`src/rtl/sound_player_if.sv`:
```
// Request/status bundle between a sound requester and sound_player.
// The master drives requests and mute; the slave (player) drives the audio and status.
interface sound_player_if;
  logic       playsound;
  logic [1:0] soundselector;
  logic       mute;
  logic       speaker;
  logic       busy;
  logic       done;

  modport master (
    output playsound, soundselector, mute,
    input  speaker, busy, done
  );

  modport slave (
    input  playsound, soundselector, mute,
    output speaker, busy, done
  );
endinterface

```
`src/rtl/sound_player.sv`:
```
// Four-entry square-wave jingle player: each sound is a short sequence of tone slots,
// each slot lasting NOTE_LEN cycles with a half-period picked by a 3-bit tone code.
module sound_player #(
  parameter int NOTE_LEN  = 5_000_000,
  parameter int TONE_UNIT = 4_000
) (
  input  logic           clk,
  input  logic           reset,
  sound_player_if.slave  bus
);

  localparam int NW = (NOTE_LEN > 1) ? $clog2(NOTE_LEN) : 1;
  localparam int TW = (7 * TONE_UNIT > 1) ? $clog2(7 * TONE_UNIT) : 1;
  localparam logic [NW-1:0] NOTE_LAST = NW'(NOTE_LEN - 1);

  typedef enum logic {IDLE, PLAY} state_t;

  state_t        state_q, state_d;
  logic [1:0]    sel_q, sel_d;
  logic [1:0]    note_idx_q, note_idx_d;
  logic [NW-1:0] note_cnt_q, note_cnt_d;
  logic [TW-1:0] tone_cnt_q, tone_cnt_d;
  logic          spk_q, spk_d;
  logic          done_q, done_d;

  logic [2:0]    tone_code;
  logic [TW-1:0] hp_last;

  always_comb begin
    tone_code = 3'd0;
    case (sel_q)
      2'd0: tone_code = 3'd6;
      2'd1: tone_code = (note_idx_q == 2'd0) ? 3'd4 : 3'd6;
      2'd2: tone_code = 3'(3 - int'(note_idx_q));
      2'd3: tone_code = 3'(4 + int'(note_idx_q));
      default: tone_code = 3'd0;
    endcase
  end

  always_comb begin
    hp_last = TW'((8 - int'(tone_code)) * TONE_UNIT - 1);
  end

  // Sound length is sel+1 slots, so the last slot index equals the latched code.
  always_comb begin
    state_d    = state_q;
    sel_d      = sel_q;
    note_idx_d = note_idx_q;
    note_cnt_d = note_cnt_q;
    tone_cnt_d = tone_cnt_q;
    spk_d      = spk_q;
    done_d     = 1'b0;

    if (bus.playsound) begin
      state_d    = PLAY;
      sel_d      = bus.soundselector;
      note_idx_d = 2'd0;
      note_cnt_d = '0;
      tone_cnt_d = '0;
      spk_d      = 1'b0;
    end else if (state_q == PLAY) begin
      if (note_cnt_q == NOTE_LAST) begin
        note_cnt_d = '0;
        tone_cnt_d = '0;
        spk_d      = 1'b0;
        if (note_idx_q == sel_q) begin
          state_d    = IDLE;
          note_idx_d = 2'd0;
          done_d     = 1'b1;
        end else begin
          note_idx_d = note_idx_q + 2'd1;
        end
      end else begin
        note_cnt_d = note_cnt_q + NW'(1);
        if (tone_code == 3'd0) begin
          tone_cnt_d = '0;
          spk_d      = 1'b0;
        end else if (tone_cnt_q == hp_last) begin
          tone_cnt_d = '0;
          spk_d      = ~spk_q;
        end else begin
          tone_cnt_d = tone_cnt_q + TW'(1);
        end
      end
    end
  end

  always_ff @(posedge clk) begin
    if (reset) begin
      state_q    <= IDLE;
      sel_q      <= 2'd0;
      note_idx_q <= 2'd0;
      note_cnt_q <= '0;
      tone_cnt_q <= '0;
      spk_q      <= 1'b0;
      done_q     <= 1'b0;
    end else begin
      state_q    <= state_d;
      sel_q      <= sel_d;
      note_idx_q <= note_idx_d;
      note_cnt_q <= note_cnt_d;
      tone_cnt_q <= tone_cnt_d;
      spk_q      <= spk_d;
      done_q     <= done_d;
    end
  end

  assign bus.busy    = (state_q == PLAY);
  assign bus.done    = done_q;
  assign bus.speaker = spk_q & ~bus.mute & (state_q == PLAY);

endmodule

```
`src/flat_wrapper.sv`:
```
// flat-port wrapper written by rule: the top's interface ports become plain ports
module sound_player_flat 
#(
  parameter int NOTE_LEN  = 5_000_000,
  parameter int TONE_UNIT = 4_000
)
  (clk, reset, bus_playsound, bus_soundselector, bus_mute, bus_speaker, bus_busy, bus_done);
  sound_player_if bus_i ();
  input  logic clk;
  input  logic reset;
  input wire logic [$bits(bus_i.playsound)-1:0] bus_playsound;
  input wire logic [$bits(bus_i.soundselector)-1:0] bus_soundselector;
  input wire logic [$bits(bus_i.mute)-1:0] bus_mute;
  output wire logic [$bits(bus_i.speaker)-1:0] bus_speaker;
  output wire logic [$bits(bus_i.busy)-1:0] bus_busy;
  output wire logic [$bits(bus_i.done)-1:0] bus_done;
  assign bus_i.playsound = bus_playsound;
  assign bus_i.soundselector = bus_soundselector;
  assign bus_i.mute = bus_mute;
  assign bus_speaker = bus_i.speaker;
  assign bus_busy = bus_i.busy;
  assign bus_done = bus_i.done;
  sound_player #(.NOTE_LEN(NOTE_LEN), .TONE_UNIT(TONE_UNIT)) u_core (.clk(clk), .reset(reset), .bus(bus_i));
endmodule
```
`config.mk`:
```
export PLATFORM = ihp-sg13g2
export DESIGN_NAME = sound_player_flat
export DESIGN_NICKNAME = d
export VERILOG_FILES = /design/src/rtl/sound_player_if.sv /design/src/rtl/sound_player.sv /design/src/flat_wrapper.sv
export SDC_FILE = /design/constraint.sdc
export NUM_CORES = 1
export LEC_CHECK = 0
export BUFFER_PORTS_ARGS = -buffer_cell sg13g2_buf_2
export CORE_AREA = 18 18 105 108
export CTS_BUF_LIST = sg13g2_buf_16
export DETAILED_ROUTE_END_ITERATION = 16
export DIE_AREA = 0 0 123 126
export PLACE_DENSITY = 0.84
export SYNTH_ARGS = -nofsm -noshare
export SYNTH_HDL_FRONTEND = slang
export SYNTH_SLANG_ARGS = --single-unit
```
`constraint.sdc`:
```
create_clock -name clk -period 2.1 [get_ports clk]
set_clock_uncertainty 0.15 [all_clocks]
set_input_delay 0.21 -clock clk [delete_from_list [all_inputs] [get_ports clk]]
set_output_delay 0.21 -clock clk [all_outputs]
set_load 0.02 [all_outputs]
```
==> impl_metrics.env, run 1 <==
export IMPL_status="complete, no violations"
export IMPL_hp_class="input pin to flip-flop"
export IMPL_drv_fanout=0
export IMPL_p_int_mw=1.81
export IMPL_dieWidth_um=123
export IMPL_critPathKind="flip-flop to flip-flop"
export IMPL_tightest_slew_ps=342
export IMPL_crit_buf_inv=0
export IMPL_wl_metal3_um=2360
export IMPL_min_from="reset"
export IMPL_grt_usage_pct=6.05
export IMPL_synth_seq_cells=45
export IMPL_switchingPower_mw=0.293
export IMPL_ys_flop_type="dfrbpq_1"
export IMPL_start_util_pct=57.7
export IMPL_cts_sinks=45
export IMPL_final_nets=327
export IMPL_startpoint="u_core.note_cnt_q[0]$_SDFFE_PP0P_"
export IMPL_n_tap_cell=0
export IMPL_rsz0062_at_grt="no"
export IMPL_fin_ws_ps=451
export IMPL_antenna_found_initial=0
export IMPL_slew_headroom_pct=86.3
export IMPL_final_cells=322
export IMPL_worstSkewPairLatency_ps=160
export IMPL_power_total_mw=2.10
export IMPL_fin_util_pct=68.3
export IMPL_period_needed_ps=1650
export IMPL_firstDrtPassIters=4
export IMPL_synthCells=257
export IMPL_gp_congestion=0.456
export IMPL_metal4_wirelength_um=165
export IMPL_cts_buffer_depth=2
export IMPL_cap_violations=0
export IMPL_cp_max_fo=8
export IMPL_slowest_delay_ps=360
export IMPL_port_buffers=8
export IMPL_grt_pass1_wl_um=10400
export IMPL_cts_root_buf="buf_16"
export IMPL_arrival_ps=1540
export IMPL_via_per_inst=5.57
export IMPL_synth_area_per_cell_um2=16.9
export IMPL_dieHeight_um=126
export IMPL_worstReg2RegStart="u_core.note_cnt_q[0]$_SDFFE_PP0P_"
export IMPL_setup_viol=0
export IMPL_power_switching_share_pct=13.9
export IMPL_regArea_mm2=0.00220
export IMPL_slowest_stage="nand4_1"
export IMPL_comb_power_share_pct=2.3
export IMPL_cpMostUsedCell="nand4_1"
export IMPL_core_area_mm2=0.00751
export IMPL_cts_buffers=9
export IMPL_drc=0
export IMPL_crit_chain="and3_1 > nand4_1 > nor3_2 > nand4_1 > xnor2_1 > nor2_2"
export IMPL_metal2Wirelength_um=3690
export IMPL_power_leakage_nw=176
export IMPL_fp_row_count=23
export IMPL_n_antenna_cell=0
export IMPL_clk_pin_slew_ps=20
export IMPL_drive_gt1_share_pct=6.52
export IMPL_period_share_pct=78.5
export IMPL_io_pins=9
export IMPL_fillers=357
export IMPL_power_density_mw_per_mm2=410
export IMPL_crit_family="simple AND/OR/NAND/NOR gates"
export IMPL_drv_slew=0
export IMPL_clock_power_share_pct=42.0
export IMPL_hold_viol=0
export IMPL_syn_area_mm2=0.00433
export IMPL_drtIter0Drc=72
export IMPL_syn_to_final_growth_pct=18.4
export IMPL_dpl_worst_slack_ps=457
export IMPL_dpl_hpwl_um=4720
export IMPL_highest_layer="Metal4"
export IMPL_htree_levels=3
export IMPL_crit_path_end_kind="flip-flop"
export IMPL_postRouteAntennaNets=0
export IMPL_synth_warnings=1
export IMPL_wl_um=6210
export IMPL_pwr_share_seq_pct=55.7
export IMPL_worstPathRequired_ps=1990
export IMPL_start_kind="flip-flop"
export IMPL_place_inst=310
export IMPL_grt_overflow_total=0
export IMPL_ctsResizeCount=0
export IMPL_vias=1795
export IMPL_ir_drop_mv=2.40
export IMPL_synthDistinctLibCells=33
export IMPL_cts_setup_buffers=0
export IMPL_ys_seq_area_share_pct=50.9
export IMPL_tns_ps=0
export IMPL_grt_pass1_vias=1779
export IMPL_multi_input_area_mm2=0.00197
export IMPL_max_clock_freq_mhz=607
export IMPL_dieArea_mm2=0.0155
export IMPL_postCtsHoldBufs=0
export IMPL_wl_per_cell_um=19.3
export IMPL_grt_max_degree=9
export IMPL_cts_tree="done"
==> sequential cells by signal (all words and copies together), names as in the netlist <==
| name | cells |
|---|---|
| u_core.note_cnt_q | 23 |
| u_core.tone_cnt_q | 15 |
| u_core.note_idx_q | 2 |
| u_core.sel_q | 2 |
| u_core.bus.busy | 1 |
| u_core.bus.done | 1 |
| u_core.spk_q | 1 |
==> placed cells by master, fill, tap and decap left out, drive strengths merged <==
master / n
dfrbpq: 45
tiehi: 45
nor2: 37
nand2: 27
buf: 26
xnor2: 23
xor2: 19
inv: 15
and2: 13
nand4: 12
nand3: 10
a21oi: 7
nor4: 6
nor3: 6
o21ai: 5
or2: 4
and4: 4
nor2b: 3
and3: 3
a21o: 3
nand2b: 3
a22oi: 2
or3: 1
nand3b: 1
mux2: 1
a221oi: 1
==> power by group through the flow <==
stage / registers, mW / logic [mW] / clock network [mW]
2_1_floorplan: 1.18 / 0.0323 / 0
3_3_place_gp: 1.18 / 0.0448 / 0
3_5_place_dp: 1.18 / 0.0456 / 0
4_1_cts: 1.17 / 0.0461 / 0.901
5_1_grt: 1.17 / 0.0539 / 0.933
6_report: 1.17 / 0.0476 / 0.882
==> per-layer routing <==
metal   up-vias  track usage, %
Metal1      978               -
Metal2      781            17.7
Metal3       36            7.91
Metal4        0               0
Metal5        -               0
==> layout make-up <==
| class | instances | area share [%] |
|---|---|---|
| timing repair buffer | 17 | 2.69 |
| multi-input combinational | 191 | 38.4 |
| clock buffer | 9 | 7.96 |
| clock inverter | 3 | 0.318 |
| inverter | 12 | 1.27 |
| sequential | 45 | 43.0 |
| tie | 45 | 6.37 |
==> worst paths after layout <==
check	to	slack [ps]	depth (start not counted)
max reg2reg	u_core.note_cnt_q[22]$_SDFFE_PP0P_	450	6
max	u_core.note_cnt_q[22]$_SDFFE_PP0P_	450	6
min reg2reg	u_core.tone_cnt_q[4]$_SDFFE_PP0P_	170	2
min	u_core.bus.busy$_SDFF_PP0_	50	2
==> stage by stage <==
step / instance area [um^2] / hold WS [ps]
after global routing: 5130 / 48.6
after global placement: 4700 / 164
after detailed placement: 4700 / 164
final: 5130 / 54.4
after floorplan: 4650 / 113
after CTS: 5130 / 38.0
==> cells by family (layout without fill, tap and decap cells) <==
logic type / after synthesis / in the layout / share of synthesized area (%)
simple gates: 130 / 130 / 26.8
flops: 45 / 45 / 50.9
xor+xnor: 42 / 42 / 14.1
buf+inv: 20 / 41 / 3.44
compound gates: 18 / 18 / 4.23
other cells: 1 / 45 / 0.168
mux: 1 / 1 / 0.419
==> synth_stat cells (all sizes together), types with 7 or more instances <==
cell,number,share of area [%]
a21oi,7,1.5
and2,13,2.7
buf,8,1.9
dfrbpq,45,51
inv,12,1.5
nand2,27,4.5
nand3,10,2.1
nand4,12,3.0
nor2,37,6.3
xnor2,23,7.7
xor2,19,6.4
(Power assumes the default switching activity.)
==> inputs of run 2 (changes only) <==
CORE_AREA = 18 18 108 111   (was 18 18 105 108)
DIE_AREA = 0 0 126 129   (was 0 0 123 126)
PLACE_DENSITY = 0.83   (was 0.84)
clock period = 1.5 ns   (was 2.1 ns; I/O delays follow)
==> run 2 against run 1 <==
  * Fmax is 13% higher
  * Global-route usage hardly changed
  * Sequential power is 40% higher
  * Via count is 5.3% higher
  * Die area is 4.9% higher
  * Setup slack worse by 420 ps
  * Register-to-register slack worse by 420 ps
  * Cell count is 7.8% higher
  * Total power is 41% higher
  * Combinational power is 57% higher
  * Clock-buffer cell count stayed put
  * First-iteration DRC count is 38% higher
  * Critical endpoint is now u_core.tone_cnt_q[1]$_SDFFE_PP0P_
  * Critical path type unchanged
==> impl_metrics.env, run 2 (synthesis results as in run 1) <==
export IMPL_max_clock_freq_mhz=682
export IMPL_top_regs="u_core.note_cnt_q x23, u_core.tone_cnt_q x15"
export IMPL_cp_max_fo=5
export IMPL_fp_row_count=24
export IMPL_dieWidth_um=126
export IMPL_n_tap_cell=0
export IMPL_fin_util_pct=65.9
export IMPL_grt_max_degree=9
export IMPL_cts_root_buf="buf_16"
export IMPL_hold_viol=0
export IMPL_port_buffers=8
export IMPL_firstDrtPassIters=4
export IMPL_cts_sinks=45
export IMPL_arrival_ps=1360
export IMPL_tightest_slew_ps=278
export IMPL_cpMostUsedCell="and4_2"
export IMPL_crit_chain="and4_2 > and4_1 > and4_2 > or2_1 > buf_1 > a21o_2 > nor2_1"
export IMPL_cts_buffer_depth=2
export IMPL_drive_gt1_share_pct=9.80
export IMPL_drtIter0Drc=99
export IMPL_comb_power_share_pct=2.5
export IMPL_metal2Wirelength_um=3660
export IMPL_worstSkewPairLatency_ps=160
export IMPL_drc=0
export IMPL_via_per_inst=5.45
export IMPL_clk_pin_slew_ps=20
export IMPL_wl_per_cell_um=19.0
export IMPL_mostFrequentLayoutCells="45 x tiehi, 41 x dfrbpq_1, 36 x nor2_1, 27 x nand2_1, 27 x buf_1"
export IMPL_slowest_delay_ps=230
export IMPL_dieArea_mm2=0.0163
export IMPL_power_switching_share_pct=14.2
export IMPL_p_int_mw=2.54
export IMPL_slowest_stage="and4_2"
export IMPL_worstPathRequired_ps=1390
export IMPL_status="complete, no violations"
export IMPL_slew_headroom_pct=88.9
export IMPL_holdWs_ps=16.9
export IMPL_start_kind="flip-flop"
export IMPL_vias=1890
export IMPL_drv_fanout=0
export IMPL_io_pins=9
export IMPL_largest_register_ffs=23
export IMPL_top_register="u_core.note_cnt_q"
export IMPL_period_share_pct=97.7
export IMPL_power_density_mw_per_mm2=551
export IMPL_final_nets=352
export IMPL_critPathKind="flip-flop to flip-flop"
export IMPL_wl_metal3_um=2750
export IMPL_grt_overflow_total=0
export IMPL_clock_power_share_pct=42.0
export IMPL_cts_tree="done"
export IMPL_syn_to_final_growth_pct=24.0
export IMPL_n_antenna_cell=0
export IMPL_wl_um=6600
export IMPL_rrSetupSlack_ps=30
export IMPL_htree_levels=3
export IMPL_hp_class="input pin to flip-flop"
export IMPL_power_leakage_nw=209
export IMPL_crit_path_end_kind="flip-flop"
export IMPL_pwr_share_seq_pct=55.5
export IMPL_grt_usage_pct=6.08
export IMPL_cap_violations=0
export IMPL_period_needed_ps=1470
export IMPL_core_area_mm2=0.00814
export IMPL_grt_pass1_wl_um=11000
export IMPL_start_util_pct=53.2
export IMPL_grt_pass1_vias=1916
export IMPL_dpl_hpwl_um=4910
export IMPL_antenna_found_initial=0
export IMPL_switchingPower_mw=0.419
export IMPL_setup_viol=0
export IMPL_dieHeight_um=129
export IMPL_layout_commonest_cell="tiehi"
export IMPL_cts_buffers=9
export IMPL_ir_drop_mv=4.57
export IMPL_postRouteAntennaNets=0
export IMPL_gp_congestion=0.445
export IMPL_drv_slew=0
export IMPL_metal4_wirelength_um=189
## run 2: cell count changes in the layout (fill, tap and decap cells not counted), sizes merged
cell         previous run  this run
dlygate4sd3             0         1
buf                    26        50
## run 2: cell type report
type / count / area (um^2)
sequential: 45 / 2210
timing repair buffer: 42 / 356
clock inverter: 3 / 16.3
inverter: 12 / 65.3
fill: 363 / 2770
multi-input combinational: 191 / 1980
tie: 45 / 327
clock buffer: 9 / 408
## run 2: metal layers
| layer | up-vias | share of wire (%) | GRT usage, % |
|---|---|---|---|
| Metal5 | - | 0 | 0 |
| Metal3 | 38 | 42 | 9.14 |
| Metal1 | 1023 | - | - |
| Metal2 | 829 | 55 | 16.2 |
| Metal4 | 0 | 2.9 | 0 |
## run 2: worst paths after layout
| check | start | end | depth (start not counted) |
|---|---|---|---|
| setup reg to reg | u_core.note_cnt_q[5]$_SDFFE_PP0P_ | u_core.tone_cnt_q[1]$_SDFFE_PP0P_ | 7 |
| hold reg to reg | u_core.tone_cnt_q[4]$_SDFFE_PP0P_ | u_core.tone_cnt_q[4]$_SDFFE_PP0P_ | 2 |
| hold / removal | bus_soundselector[0] | u_core.sel_q[0]$_SDFFE_PP0P_ | 3 |
| setup / recovery | u_core.note_cnt_q[5]$_SDFFE_PP0P_ | u_core.tone_cnt_q[1]$_SDFFE_PP0P_ | 7 |
## run 2: stage by stage
stage | setup slack [ps] | instance area (um^2) | setup TNS [ps] | total power [mW] | instances
floorplan | 7.58 | 4650 | 0 | 1.70 | 301
global placement | 65.5 | 4830 | 0 | 1.72 | 326
detailed placement | 15.8 | 4830 | 0 | 1.72 | 326
CTS | 9.62 | 5270 | 0 | 2.97 | 339
global route | -34.5 | 5370 | -305 | 3.03 | 347
finish | 34.6 | 5370 | 0 | 2.96 | 347
## run 2: power groups by stage
stage	clock, mW	combinational (mW)	sequential, mW
2_1_floorplan	0	0.0452	1.65
3_3_place_gp	0	0.0657	1.65
3_5_place_dp	0	0.0671	1.65
4_1_cts	1.26	0.0690	1.64
5_1_grt	1.31	0.0852	1.64
6_report	1.24	0.0749	1.64
## run 2: critical path: cells and delay by family (launching register included)
family / cells / cell delay [ps]
compound gates: 1 / 150
flops: 1 / 190
buf+inv: 1 / 100
simple gates: 5 / 760
## run 2: timing repair
action	in CTS	in global routing
hold buffers	1	0
endpoints found under the setup margin	0	26
resized for setup	0	11
setup buffers	0	8
hold endpoints to repair	3	0
